**src/rtl/uart_rx_edge_sampler.sv**
```systemverilog
// Oversampling front-end of the UART receiver: per-bit edge counter, per-frame
// bit counter and a three-point mid-bit majority sampler with a done strobe.
module uart_rx_edge_sampler #(
   parameter int PRESCALE_W = 6
) (
   input  logic                  clk,
   input  logic                  rst,
   input  logic                  RX_IN,
   input  logic [PRESCALE_W-1:0] Prescale,
   input  logic                  counter_enable,
   input  logic                  data_sample_en,
   output logic [PRESCALE_W-1:0] edge_count,
   output logic [3:0]            bit_count,
   output logic                  sampled_bit,
   output logic                  sample_done
);

   localparam logic [PRESCALE_W-1:0] P_MIN   = PRESCALE_W'(6);
   localparam logic [3:0]            BIT_MAX = 4'd15;

   logic [PRESCALE_W-1:0] p_q, p_d;
   logic [PRESCALE_W-1:0] edge_q, edge_d;
   logic [3:0]            bit_q, bit_d;
   logic                  s0_q, s0_d;
   logic                  s1_q, s1_d;
   logic                  v0_q, v0_d;
   logic                  v1_q, v1_d;
   logic                  sampled_q, sampled_d;
   logic                  done_q, done_d;

   logic [PRESCALE_W-1:0] prescale_even;
   logic [PRESCALE_W-1:0] prescale_legal;
   logic [PRESCALE_W-1:0] half;
   logic [PRESCALE_W-1:0] last_edge;
   logic                  at_wrap;
   logic                  at_cap0;
   logic                  at_cap1;
   logic                  at_cap2;
   logic                  capture_en;
   logic                  majority;

   // Odd ratios are rounded down and tiny ones raised so the H-1..H+2 window fits in a bit.
   assign prescale_even  = {Prescale[PRESCALE_W-1:1], 1'b0};
   assign prescale_legal = (prescale_even < P_MIN) ? P_MIN : prescale_even;

   assign half       = {1'b0, p_q[PRESCALE_W-1:1]};
   assign last_edge  = p_q - PRESCALE_W'(1);
   assign at_wrap    = (edge_q == last_edge);
   assign at_cap0    = (edge_q == half - PRESCALE_W'(1));
   assign at_cap1    = (edge_q == half);
   assign at_cap2    = (edge_q == half + PRESCALE_W'(1));
   assign capture_en = counter_enable & data_sample_en;
   assign majority   = (s0_q & s1_q) | (s0_q & RX_IN) | (s1_q & RX_IN);

   always_comb begin
      // NOTE: every always_comb output gets a default first; a missed branch would otherwise infer a latch.
      p_d       = p_q;
      edge_d    = edge_q;
      bit_d     = bit_q;
      s0_d      = s0_q;
      s1_d      = s1_q;
      v0_d      = v0_q;
      v1_d      = v1_q;
      sampled_d = sampled_q;
      done_d    = 1'b0;

      if (!counter_enable) begin
         p_d    = prescale_legal;
         edge_d = '0;
         bit_d  = '0;
         s0_d   = 1'b0;
         s1_d   = 1'b0;
         v0_d   = 1'b0;
         v1_d   = 1'b0;
      end else begin
         if (at_wrap) begin
            edge_d = '0;
            if (bit_q != BIT_MAX) begin
               bit_d = bit_q + 4'd1;
            end
         end else begin
            edge_d = edge_q + PRESCALE_W'(1);
         end

         // v0/v1 remember that the earlier captures of this bit were actually taken.
         if (at_cap0) begin
            s0_d = RX_IN;
            v0_d = data_sample_en;
         end
         if (at_cap1) begin
            s1_d = RX_IN;
            v1_d = v0_q & data_sample_en;
         end
         if (at_cap2 && capture_en && v1_q) begin
            sampled_d = majority;
            done_d    = 1'b1;
         end
         if (at_cap2) begin
            v0_d = 1'b0;
            v1_d = 1'b0;
         end
      end
   end

   // NOTE: sequential state uses non-blocking assignments only, so every register samples pre-edge values.
   always_ff @(posedge clk or posedge rst) begin
      if (rst) begin
         p_q       <= P_MIN;
         edge_q    <= '0;
         bit_q     <= '0;
         s0_q      <= 1'b0;
         s1_q      <= 1'b0;
         v0_q      <= 1'b0;
         v1_q      <= 1'b0;
         sampled_q <= 1'b1;
         done_q    <= 1'b0;
      end else begin
         p_q       <= p_d;
         edge_q    <= edge_d;
         bit_q     <= bit_d;
         s0_q      <= s0_d;
         s1_q      <= s1_d;
         v0_q      <= v0_d;
         v1_q      <= v1_d;
         sampled_q <= sampled_d;
         done_q    <= done_d;
      end
   end

   assign edge_count  = edge_q;
   assign bit_count   = bit_q;
   assign sampled_bit = sampled_q;
   assign sample_done = done_q;

endmodule

```
**config.mk**
```make
export PLATFORM = asap7
export DESIGN_NAME = uart_rx_edge_sampler
export DESIGN_NICKNAME = d
export VERILOG_FILES = /design/src/rtl/uart_rx_edge_sampler.sv
export SDC_FILE = /design/constraint.sdc
export NUM_CORES = 1
export LEC_CHECK = 0
export ABC_AREA = 1
export BUFFER_PORTS_ARGS = -buffer_cell BUFx2_ASAP7_75t_R
export CORE_MARGIN = 3
export CORE_UTILIZATION = 24
export CORNER = WC
export CTS_BUF_LIST = BUFx4_ASAP7_75t_R BUFx8_ASAP7_75t_R BUFx16f_ASAP7_75t_R
export CTS_CLUSTER_SIZE = 25
export DETAILED_ROUTE_END_ITERATION = 12
export GPL_TIMING_DRIVEN = 0
export PLACE_DENSITY = 0.42
export SETUP_SLACK_MARGIN = 30.0
export SYNTH_ARGS = -nofsm -noshare
export SYNTH_HDL_FRONTEND = slang
export SYNTH_SLANG_ARGS = --single-unit
```
**constraint.sdc**
```tcl
# times in ps, capacitances in fF
create_clock -name clk -period 535 [get_ports clk]
set_input_delay 53.5 -clock clk [delete_from_list [all_inputs] [get_ports clk]]
set_output_delay 53.5 -clock clk [all_outputs]
set_load 10 [all_outputs]
```
Word level (Yosys, flattened, before mapping) --
Index checks and enable logic that the tools add are counted.
Word-level totals: output and inout port bits 12, register bits after elaboration 22, word-level logic and storage cells 55
Cells by class: add/sub/neg operators 5, muxes and demuxes 18, equal/unequal tests 11, reduce and logical (&&, ||, !) cells 4, order comparisons 1, bitwise gates (word level) 7
Operators with widths (count):
- 6-bit equality test | 3
- 6-bit two-way mux | 3
- 1-bit two-way mux | 12
- 4-bit two-way mux | 3
- 2-bit by 1-bit inequality test with 1-bit output, second input constant | 4
- 5-bit by 1-bit adder with 6-bit output, second input constant | 1
- 6-bit by 1-bit adder with 6-bit output, second input constant | 1
- 6-bit by 5-bit equality test with 1-bit output | 1
- 6-bit by 3-bit < comparator with 1-bit output, second input constant | 1
- 3-bit by 1-bit inequality test with 1-bit output, second input constant | 2
- 5-bit by 1-bit subtractor with 6-bit output, second input constant | 1
- 6-bit by 1-bit subtractor with 6-bit output, second input constant | 1
- 1-bit AND | 5
- 4-bit by 1-bit adder with 4-bit output, second input constant | 1
- 4-bit inequality test, second input constant | 1
- 2-bit AND reduction | 2
- 1-bit logical AND | 2
- 1-bit bitwise OR | 2

Longest topological paths before layout --
Gate-level depths: netlist of the first run.
word-level depth 6, mapped depth 11, gate-level depth less buffers 10

Worst setup path before layout of the first run --
OpenSTA, ideal clock, no wires.
path kind register to register, from register edge_q[1] (netlist: edge_count[1]), to register bit_q[0] (netlist: bit_count[0]), arrival 419.7 ps, slack 77.6 ps, setup time 37.7 ps, stages on the path, launching flop included 11, clock period less this slack 457.4 ps, path buffers 0, cell sequence DFFASRHQNx1 -> INVx2 -> NAND2x1 -> AND2x2 -> INVx1 -> AOI21x1 -> NAND2x2 -> NOR2x2 -> AOI21x1 -> OAI21x1 -> NAND2x2
Between the ends: longest elaborated chain between the ends 3
Ends and longest elaborated chain:
- from (decl) | line 22 | logic [PRESCALE_W-1:0] edge_q, edge_d;
- from (signal assigned) | line 119 | edge_q <= edge_d;
- 6-bit equality test | line 48 | assign at_wrap = (edge_q == last_edge);
- 2-bit by 1-bit inequality test with 1-bit output (no source line)
- 2-bit AND reduction (no source line)
- to (signal assigned) | line 120 | bit_q <= bit_d;
- to (decl) | line 23 | logic [3:0] bit_q, bit_d;
Every way passes these cells. A chain may end at the register's enable or synchronous reset.

Final worst setup path of the first run --
from register p_q[1], to register edge_q[3] (netlist: edge_count[3])
Between the ends: longest elaborated chain between the ends 4
Ends and longest elaborated chain:
- from (decl) | line 21 | logic [PRESCALE_W-1:0] p_q, p_d;
- from (signal assigned) | line 118 | p_q <= p_d;
- 6-bit by 1-bit subtractor with 6-bit output | line 47 | assign last_edge = p_q - PRESCALE_W'(1);
- 6-bit equality test | line 48
- 6-bit two-way mux | line 76 | if (at_wrap) begin
- 6-bit two-way mux | line 67 | if (!counter_enable) begin
- named net edge_d[3] | line 22
The timed path passes the listed nets, and every way through them passes these cells.

==> summary.txt, run 1 <==
Detailed routing
  – Drt pass-1 iters: 4
  – Remaining DRCs: 0
  – Total Wirelength: 522 microns
  – Drt wl/cell: roughly 1.6 microns
  – WL M2: 219 microns
  – Routed Antenna Nets: 0
  – WL M3: between 200 and 250 microns
  – Via density: around 5.2
  – Iter 0 DRT Violations: between 50 and 60
  – DR vias: approximately 1,700
  – WL M4: about 37 microns

Job
  – MaxCap Viol Count: 0

Final layout
  – Diode count: 0
  – Area growth syn-to-layout: 20.18%
  – NumNets Final: approximately 270
  – Fin util: 0.3028
  – Finished Layout Cells: about 330
  – Finished Cell Area: approximately 32 sq um
  – FILL cells: roughly 550
  – Share of layout cells above drive strength 1: 0.3230

Critical path
  – Slowest cell on crit path: DFFASRHQNx1
  – CP cell instances: BUFx12f > NAND2x2 > NOR2x1 > OAI21x1 > NAND2x1 > NAND2x2 > NOR2x2 > AOI21x1 > AND3x2
  – Slowest stage delay, CP: ~110 ps
  – Critical Path Most Common Cell: NAND2x2
  – CP top delay family: simple AND/OR/NAND/NOR gates
  – Kind of critical path: flop to flop
  – CP bufs+invs: 1
  – CP endpoint kind: flop
  – Crit path required time: between 500 and 600 ps
  – Type of element launching the critical path: flop
  – Worst EP arrival: a little over 500 ps
  – Worst reg2reg endpoint: edge_count[3]$_DFF_PP0_
  – Worst-path fanout max: 8
  – Register-to-Register Setup Slack: around 74 ps
  – Reg2Reg Depth: 9
  – Reg2Reg Launch Point: p_q[1]$_DFFE_PP1N_

Power
  – Pwr Density: 3023 mW/mm^2
  – Comb power frac: 0.477
  – NetSw: ~0.000042 W
  – Net Sw Frac: 0.4365
  – Internal power: between 0.00005 and 0.00006 W
  – Maximum VDD drop: ~1.1 mV
  – Seq pwr share: 0.309
  – Clock power frac: 0.214
  – Leakage: approximately 300 nW

Synthesis
  – Sequential fraction of the synthesis area: 0.3035
  – Post-synth cell types: 27
  – Syn Area/Cell: approximately 0.13 sq um
  – YS warnings: 1
  – Mapped Cells: ~210
  – Synth Register Bits: 21
  – Post-Syn Area: between 20 and 30 sq um

CTS
  – Worst skew pair latency: approximately 77 ps
  – Clk root buf: BUFx4
  – TritonCTS Buffers: 3
  – Clock Path Buffers: 2
  – CTS sink cnt: 21
  – Clock-pin slew on the worst setup and hold paths: a little under 40 ps
  – Post-CTS Resized: 0
  – CTS tree: built
  – CTS HTree Levels: 1

Hold path
  – Min-Delay Path Depth: 2
  – Hold Path Origin: Prescale[4]
  – Worst min path class: input port to flop
  – Hold EP: p_q[4]$_DFFE_PP0N_

STA
  – Setup ws final: about 74 ps
  – Setup TNS: 0 ps
  – Skew final: around 4.8 ps
  – Max_slew headroom: 0.6921
  – Final period util: 0.8614
  – Final Hold Vio Count: 0
  – Max Clk Rate: ~2.2 GHz
  – Fin crit period: ~460 ps
  – Setup-failing EPs final: 0
  – Unrepaired setup endpoints after global routing: no
  – Slew @ Worst Pin: 98.54 ps
  – Max Transition Viols Final: 0

Global route
  – GR Util M2: 0.05125
  – Most used routing layer: M2
  – Grt ovf: 0
  – First-pass GRT wire length: between 800 and 900 microns
  – Grt M4 use: 0.01488
  – GRT M3 Usage: 0.04709
  – Largest net degree at the start of global routing: 13
  – Number of global-route vias before repair: ~1,700
  – Total GRT Usage: 0.02441

Floorplanning
  – Die height: around 16 microns
  – Die ar.: approximately 270 sq um
  – Die width: 16.45 microns
  – Initial Utilization: 0.2519
  – Ports: 23
  – Std-Cell Rows: 37
  – Core area: 104.1 sq um

Place
  – Pre-CTS setup slack: 67.29 ps
  – Port Buffers: 21
  – Placed Cells: 326
  – Post-DP Area: between 30 and 40 sq um
  – Post-DP HPWL: approximately 450 microns
  – Routability Congestion: 0.5197

Status
  – Status: complete, no violations
## placed cells by master (no fill, tap or decap), drive strengths merged
cell and instances:
AND3 8, OA21 4, INV 38, XNOR2 2
AOI21 10, AND2 11, AO21 14, TIEHI 21
NAND2 32, NOR2 25, BUF 35, OR4 1
NAND3 6, XOR2 10, MAJ 1, NOR3 4
OR3 2, OAI21 12, DFFASRHQN 21
## per-stage QoR
stage / hold WS, ps / power [W]
6_report: 6.846 / 0.00009528
2_1_floorplan: 63.38 / 0.00006976
5_1_grt: 2.928 / 0.0001001
3_3_place_gp: 82.31 / 0.00007587
3_5_place_dp: 82.49 / 0.00007631
4_1_cts: 5.870 / 0.00009664
## per-layer routing
layer,vias up,share of wire
M6,0,0
M5,0,0.042
M4,12,0.071
M3,42,0.46
M7,-,0
M2,944,0.42
M1,716,-
## how the worst max path moves through the flow
stage               cells after the start  slack, ps                       end                     from
detailed placement                      9         67   edge_count[3]$_DFF_PP0_       p_q[1]$_DFFE_PP1N_
CTS                                     9         68   edge_count[3]$_DFF_PP0_       p_q[1]$_DFFE_PP1N_
global route                            9         54   edge_count[3]$_DFF_PP0_       p_q[1]$_DFFE_PP1N_
global placement                        9         64   edge_count[3]$_DFF_PP0_       p_q[1]$_DFFE_PP1N_
floorplan                              10         78  bit_count[0]$_DFFE_PP0P_  edge_count[1]$_DFF_PP0_
finish                                  9         74   edge_count[3]$_DFF_PP0_       p_q[1]$_DFFE_PP1N_
## sequential cells by signal, summed over array words and instances (netlist names)
| register | count |
|---|---|
| bit_count | 4 |
| edge_count | 6 |
| p_q | 5 |
| s0_q | 1 |
| s1_q | 1 |
| sample_done | 1 |
| sampled_bit | 1 |
| v0_q | 1 |
| v1_q | 1 |
## kinds of logic (layout without fill, tap and decap cells)
| kind of cell | after synthesis | in the layout | share of synthesized area |
|---|---|---|---|
| flops | 21 | 21 | 0.3035 |
| xor+xnor | 12 | 12 | 0.07393 |
| buf+inv | 45 | 73 | 0.09950 |
| compound gates | 40 | 40 | 0.1601 |
| fa+ha+maj | 1 | 1 | 0.005003 |
| simple gates | 89 | 89 | 0.3563 |
| other cells | 1 | 21 | 0.001668 |
## layout make-up
| class | count | area, sq um | area share |
|---|---|---|---|
| Multi-Input combinational cell | 142 | 15.62 | 0.4954 |
| Sequential cell | 21 | 7.961 | 0.2525 |
| Tap cell | 74 | 2.158 | 0.06846 |
| Timing Repair Buffer | 24 | 1.895 | 0.06013 |
| Inverter | 37 | 1.691 | 0.05365 |
| Buffer | 8 | 0.9185 | 0.02914 |
| Tie cell | 21 | 0.9185 | 0.02914 |
| Clock buffer | 3 | 0.3062 | 0.009713 |
| Clock inverter | 1 | 0.05832 | 0.001850 |
## power by group through the flow
stage               clock network (W)  registers (W)  logic [W]
floorplan                           0      0.0000300  0.0000398
detailed placement                  0      0.0000302  0.0000461
CTS                         0.0000209      0.0000295  0.0000463
finish                      0.0000203      0.0000295  0.0000455
global route                0.0000221      0.0000296  0.0000484
global placement                    0      0.0000303  0.0000456
## Yosys cell counts
library cell | number | area share
XOR2x2 | 9 | 0.055
XOR2x1 | 1 | 0.0067
AO21x1 | 14 | 0.047
OA21x2 | 4 | 0.016
BUFx12f | 1 | 0.010
BUFx2 | 5 | 0.014
AND3x2 | 4 | 0.016
OR4x1 | 1 | 0.0039
OR3x1 | 2 | 0.0067
MAJx2 | 1 | 0.0050
BUFx6f | 2 | 0.011
NAND2x1 | 25 | 0.083
AND3x1 | 4 | 0.013
NOR2x1 | 21 | 0.070
TIEHIx1 | 1 | 0.0017
AND2x2 | 9 | 0.030
AND2x4 | 2 | 0.011
OAI21x1 | 12 | 0.053
DFFASRHQNx1 | 21 | 0.30
NOR2x2 | 4 | 0.022
XNOR2x2 | 2 | 0.012
NAND2x2 | 7 | 0.039
AOI21x1 | 10 | 0.044
NOR3x1 | 4 | 0.024
NAND3x1 | 6 | 0.037
INVx2 | 5 | 0.011
INVx1 | 32 | 0.053
## repair_timing
item / in CTS / in global routing
hold buffers: 1 / 0
endpoints found under the hold margin: 2 / 0
setup buffers: 0 / 0
No activity file was read; power rests on OpenSTA's default activity.
==> run 2: changes to the inputs <==
Settings changed: RECOVER_POWER set to 50.
==> summary.txt, run 2 (synthesized netlist as in run 1, its figures left out) <==
STA
  – Fin crit period: 478.4 ps (was 460.9 ps)
  – Final period util: 0.8942 (was 0.8614)
  – Final Hold Vio Count: 0 (unchanged)
  – Max Clk Rate: 2.090 GHz (was 2.170 GHz)
  – Slew @ Worst Pin: 97.20 ps (was 98.54 ps)
  – Max_slew headroom: 0.6963 (was 0.6921)
  – Setup TNS: 0 ps (unchanged)
  – Skew final: 4.844 ps (about the same)
  – Setup-failing EPs final: 0 (unchanged)
  – Unrepaired setup endpoints after global routing: no (unchanged)
  – Max Transition Viols Final: 0 (unchanged)
  – WHS: 6.846 ps (about the same)

Final layout
  – Max reg flops: 6 (unchanged)
  – Share of layout cells above drive strength 1: 0.3230 (unchanged)
  – Finished Layout Cells: 331 (unchanged)
  – FILL cells: 558 (was 553)
  – Diode count: 0 (unchanged)
  – Register area: 7.961 sq um (unchanged)
  – NumNets Final: 269 (unchanged)
  – Area growth syn-to-layout: 18.35% (was 20.18%)
  – Commonest cells after routing, fill and taps aside: BUFx2, INVx1, NAND2x1 (was INVx1, BUFx2, NAND2x1)
  – Multi-input logic area: 15.62 sq um (unchanged)

Global route
  – Grt M4 use: 0.01488 (unchanged)
  – Largest net degree at the start of global routing: 13 (unchanged)
  – GR Util M2: 0.05125 (unchanged)
  – Total GRT Usage: 0.02441 (unchanged)
  – Most used routing layer: M2 (unchanged)
  – Number of global-route vias before repair: 1,655 (unchanged)
  – GRT M3 Usage: 0.04709 (unchanged)
  – Grt ovf: 0 (unchanged)
  – First-pass GRT wire length: 841 microns (unchanged)

Critical path
  – Kind of critical path: flop to flop (unchanged)
  – Crit path required time: 590 ps (about the same)
  – CP endpoint kind: flop (unchanged)
  – Type of element launching the critical path: flop (unchanged)
  – Worst-path fanout max: 8 (unchanged)
  – Worst EP arrival: 534 ps (was 516 ps)

Place
  – Port Buffers: 21 (unchanged)
  – Placed Cells: 326 (unchanged)
  – Post-DP HPWL: 454.5 microns (unchanged)
  – Routability Congestion: 0.5197 (unchanged)

Detailed routing
  – Via density: 5.163 (was 5.178)
  – DR vias: 1,709 (was 1,714)
  – Drt pass-1 iters: 4 (unchanged)
  – Routed Antenna Nets: 0 (unchanged)
  – Iter 0 DRT Violations: 56 (unchanged)
  – Remaining DRCs: 0 (unchanged)
  – Total Wirelength: 521 microns (was 522 microns)
  – Drt wl/cell: 1.574 microns (was 1.577 microns)

CTS
  – CTS sink cnt: 21 (unchanged)
  – TritonCTS Buffers: 3 (unchanged)
  – Clk root buf: BUFx4 (unchanged)
  – Post-CTS Resized: 0 (unchanged)
  – Clock-pin slew on the worst setup and hold paths: 39 ps (about the same)
  – CTS tree: built (unchanged)
  – CTS HTree Levels: 1 (unchanged)
  – Clock Path Buffers: 2 (unchanged)
  – Worst skew pair latency: 77 ps (about the same)

Hold path
  – Worst min path class: input port to flop (unchanged)

Floorplanning
  – Core area: 104.1 sq um (unchanged)
  – Std-Cell Rows: 37 (unchanged)
  – Die width: 16.45 microns (unchanged)
  – Die ar.: 270.7 sq um (unchanged)
  – Ports: 23 (unchanged)
  – Die height: 16.45 microns (unchanged)
  – Initial Utilization: 0.2519 (unchanged)

Power
  – Leakage: 292.4 nW (was 304.4 nW)
  – Pwr Density: 3019 mW/mm^2 (was 3023 mW/mm^2)
  – Maximum VDD drop: 1.035 mV (was 1.052 mV)
  – Power Total: 0.00009371 W (was 0.00009528 W)

Status
  – Status: complete, no violations (unchanged)

Job
  – MaxCap Viol Count: 0 (unchanged)
[run 2: worst paths after layout]
check / from / slack [ps] / endpoint / cells past startpoint
worst max-delay path: p_q[1]$_DFFE_PP1N_ / 57 / edge_count[3]$_DFF_PP0_ / 9
worst min-delay path: Prescale[4] / 7 / p_q[4]$_DFFE_PP0N_ / 2
worst max register to register: p_q[1]$_DFFE_PP1N_ / 57 / edge_count[3]$_DFF_PP0_ / 9
worst min register to register: sampled_bit$_DFFE_PP1P_ / 81 / sampled_bit$_DFFE_PP1P_ / 1
max in group asynchronous: rst / 402 / sampled_bit$_DFFE_PP1P_ / 4
min in group asynchronous: rst / 10 / bit_count[3]$_DFFE_PP0P_ / 3
[run 2: what timing repair did]
item	in CTS	in global routing
hold endpoints to repair	2	0
setup buffers	0	0
hold buffers	1	0
[run 2: through the flow]
stage	utilization	setup WS [ps]	instance area, sq um
6_report	0.2981	56.60	31.04
3_5_place_dp	0.2986	67.29	31.08
5_1_grt	0.2981	33.75	31.04
2_1_floorplan	-	77.58	27.10
4_1_cts	0.3028	67.78	31.52
3_3_place_gp	0.2958	64.49	30.79
[run 2: layer usage]
metal	up-vias	wire, microns
M1	716	-
M4	12	37
M7	-	0
M6	0	0
M3	42	242
M5	0	22
M2	939	219
[run 2: worst max-delay path: stages, from the launching register on]
cell         delay [ps]
DFFASRHQNx1          90
BUFx2                60
NAND2x2              60
NOR2x1               41
OAI21x1              25
NAND2x1              23
NAND2x2              26
NOR2x2               21
AOI21x1              48
AND3x2               59
[run 2: final cells by class]
| class | count | area share |
|---|---|---|
| multi-input combinational | 142 | 0.5031 |
| sequential | 21 | 0.2565 |
| tap | 74 | 0.06952 |
| timing repair buffer | 24 | 0.05636 |
| inverter | 37 | 0.05449 |
| tie | 21 | 0.02959 |
| buffer | 8 | 0.01879 |
| clock buffer | 3 | 0.009864 |
| clock inverter | 1 | 0.001879 |
[run 2: power breakdown]
group          leakage (nW)  switching [W]  total (W)  internal, W
registers              44.5     0.00000172  0.0000293    0.0000275
logic                   242      0.0000276  0.0000441    0.0000162
clock network          5.66      0.0000120  0.0000203   0.00000835
total                   292      0.0000413  0.0000937    0.0000521
==> run 3: changes to the inputs <==
Settings changed: CORE_MARGIN 3 to 1, REMOVE_ABC_BUFFERS set to 1.
==> summary.txt, run 3 (synthesized netlist as in run 1, its figures left out) <==
Critical path
  – Critical Path End: edge_count[4]$_DFF_PP0_ (was edge_count[3]$_DFF_PP0_)
  – Reg2Reg Launch Point: p_q[1]$_DFFE_PP1N_ (unchanged)
  – Crit path required time: 592 ps (was 590 ps)
  – Worst-path fanout max: 6 (was 8)
  – CP endpoint kind: flop (unchanged)
  – Type of element launching the critical path: flop (unchanged)
  – Worst EP arrival: 535 ps (was 534 ps)
  – Reg2Reg Depth: 11 (was 9)
  – Worst reg2reg endpoint: edge_count[4]$_DFF_PP0_ (was edge_count[3]$_DFF_PP0_)
  – CP startpoint: p_q[1]$_DFFE_PP1N_ (unchanged)
  – Kind of critical path: flop to flop (unchanged)
  – Register-to-Register Setup Slack: 57 ps (about the same)

Final layout
  – Share of layout cells above drive strength 1: 0.3176 (was 0.3230)
  – Max reg flops: 6 (unchanged)
  – FILL cells: 546 (was 558)
  – Fin util: 0.2911 (was 0.2981)
  – Finished Layout Cells: 331 (unchanged)
  – NumNets Final: 267 (was 269)
  – Commonest non-fill, non-tap cell in the layout: INVx1
  – Commonest cells after routing, fill and taps aside: INVx1, BUFx2, NAND2x1 (was BUFx2, INVx1, NAND2x1)
  – Area growth syn-to-layout: 18.68% (was 18.35%)
  – Diode count: 0 (unchanged)

Global route
  – Grt ovf: 0 (unchanged)
  – Largest net degree at the start of global routing: 15 (was 13)
  – Total GRT Usage: 0.04136 (was 0.02441)
  – First-pass GRT wire length: 807 microns (was 841 microns)
  – Number of global-route vias before repair: 1,705 (was 1,655)

Power
  – Pwr Density: 3079 mW/mm^2 (was 3019 mW/mm^2)
  – Comb power frac: 0.460 (was 0.471)
  – Maximum VDD drop: 0.8445 mV (was 1.035 mV)
  – Leakage: 294.2 nW (was 292.4 nW)
  – Clock power frac: 0.228 (was 0.217)
  – NetSw: 0.00004258 W (was 0.00004134 W)
  – Seq pwr share: 0.312 (about the same)
  – Internal power: 0.00005298 W (was 0.00005208 W)
  – Net Sw Frac: 0.4442 (was 0.4411)

Floorplanning
  – Die width: 12.45 microns (was 16.45 microns)
  – Die height: 12.45 microns (was 16.45 microns)
  – Die ar.: 155.1 sq um (was 270.7 sq um)
  – Ports: 23 (unchanged)
  – Core area: 106.9 sq um (was 104.1 sq um)
  – Std-Cell Rows: 38 (was 37)
  – Initial Utilization: 0.2453 (was 0.2519)

Hold path
  – Hold Path Origin: Prescale[3] (was Prescale[4])
  – Worst min path class: input port to flop (unchanged)

STA
  – Final Hold Vio Count: 0 (unchanged)
  – Slew @ Worst Pin: 209.9 ps (was 97.20 ps)
  – Max Clk Rate: 2.091 GHz (was 2.090 GHz)
  – Unrepaired setup endpoints after global routing: no (unchanged)
  – Skew final: 5.850 ps (was 4.844 ps)
  – WHS: 2.542 ps (was 6.846 ps)
  – Setup-failing EPs final: 0 (unchanged)
  – Max_slew headroom: 0.3440 (was 0.6963)
  – Setup TNS: 0 ps (unchanged)
  – Max Transition Viols Final: 0 (unchanged)
  – Fin crit period: 478.3 ps (was 478.4 ps)
  – Final period util: 0.8941 (was 0.8942)

Detailed routing
  – Routed Antenna Nets: 0 (unchanged)
  – Drt pass-1 iters: 3 (was 4)
  – Via density: 5.100 (was 5.163)
  – Iter 0 DRT Violations: 38 (was 56)
  – Remaining DRCs: 0 (unchanged)
  – Drt wl/cell: 1.477 microns (was 1.574 microns)
  – DR vias: 1,688 (was 1,709)
  – Total Wirelength: 489 microns (was 521 microns)

CTS
  – Clock-pin slew on the worst setup and hold paths: 42 ps (was 39 ps)
  – Clk root buf: BUFx4 (unchanged)
  – Clock Path Buffers: 2 (unchanged)
  – TritonCTS Buffers: 3 (unchanged)
  – CTS HTree Levels: 1 (unchanged)
  – CTS tree: built (unchanged)
  – Worst skew pair latency: 79 ps (was 77 ps)
  – CTS sink cnt: 21 (unchanged)

Job
  – MaxCap Viol Count: 0 (unchanged)

Place
  – Placed Cells: 320 (was 326)
  – Routability Congestion: 0.5197 (unchanged)
  – Port Buffers: 21 (unchanged)
  – Post-DP HPWL: 405.6 microns (was 454.5 microns)

Status
  – Status: complete, no violations (unchanged)
run 3: cell count changes in the layout (fill, tap and decap cells not counted):
cell    change
BUFx2       -4
BUFx6f      +2
INVx2       -1
INVx4       +1
run 3: worst max-delay path, cell delays in order, from the launching register on:
cell and delay (ps):
DFFASRHQNx1 91, BUFx2 54, BUFx2 45, INVx1 22, NAND2x1 14, AND2x2 35, INVx1 17, AOI21x1 20
NAND2x2 24, NOR2x2 21, AOI21x1 49, AND3x2 64
run 3: worst min-delay path by stage:
stage	end	slack, ps	cells past startpoint
2_1_floorplan	edge_count[5]$_DFF_PP0_	55	2
3_3_place_gp	sampled_bit$_DFFE_PP1P_	83	1
3_5_place_dp	bit_count[1]$_DFFE_PP0P_	81	2
4_1_cts	p_q[3]$_DFFE_PP0N_	1	2
5_1_grt	p_q[3]$_DFFE_PP0N_	0.07	2
6_report	p_q[3]$_DFFE_PP0N_	3	2
run 3: cell type report:
| cell class | instances | area [sq um] | area share |
|---|---|---|---|
| Clock buffer | 3 | 0.3062 | 0.009836 |
| Multi-Input combinational cell | 142 | 15.62 | 0.5016 |
| Clock inverter | 1 | 0.08748 | 0.002810 |
| Timing Repair Buffer | 30 | 2.333 | 0.07494 |
| Inverter | 37 | 1.691 | 0.05433 |
| Tap cell | 76 | 2.216 | 0.07119 |
| Sequential cell | 21 | 7.961 | 0.2557 |
| Tie cell | 21 | 0.9185 | 0.02951 |
run 3: routing by layer:
layer / vias up / wire [microns] / track usage / share of wire
M3: 42 / 250 / 0.08766 / 0.51
M7: - / 0 / 0 / 0
M4: 9 / 27 / 0.01579 / 0.055
M5: 0 / 6 / 0.005716 / 0.012
M2: 925 / 205 / 0.09076 / 0.42
M1: 712 / - / - / -
M6: 0 / 0 / 0 / 0
run 3: power by group through the flow:
stage	combinational, W	sequential (W)	clock [W]
6_report	0.0000441	0.0000299	0.0000218
4_1_cts	0.0000443	0.0000305	0.0000226
3_5_place_dp	0.0000415	0.0000324	0
5_1_grt	0.0000465	0.0000302	0.0000238
3_3_place_gp	0.0000410	0.0000325	0
2_1_floorplan	0.0000355	0.0000319	0
run 3: timing repair:
item	in CTS	in global routing
gates cloned	0	0
setup endpoints to repair	7	6
setup buffers	5	1
hold buffers	1	0
gates resized for setup	0	0
hold endpoints to repair	4	0
run 3: through the flow:
step	power (W)	setup WS, ps	cell area, sq um
5_1_grt	0.0001005	30.54	31.13
3_5_place_dp	0.00007398	2.993	30.22
2_1_floorplan	0.00006737	50.44	26.19
4_1_cts	0.00009738	41.76	31.20
3_3_place_gp	0.00007351	3.889	29.93
6_report	0.00009586	56.68	31.13
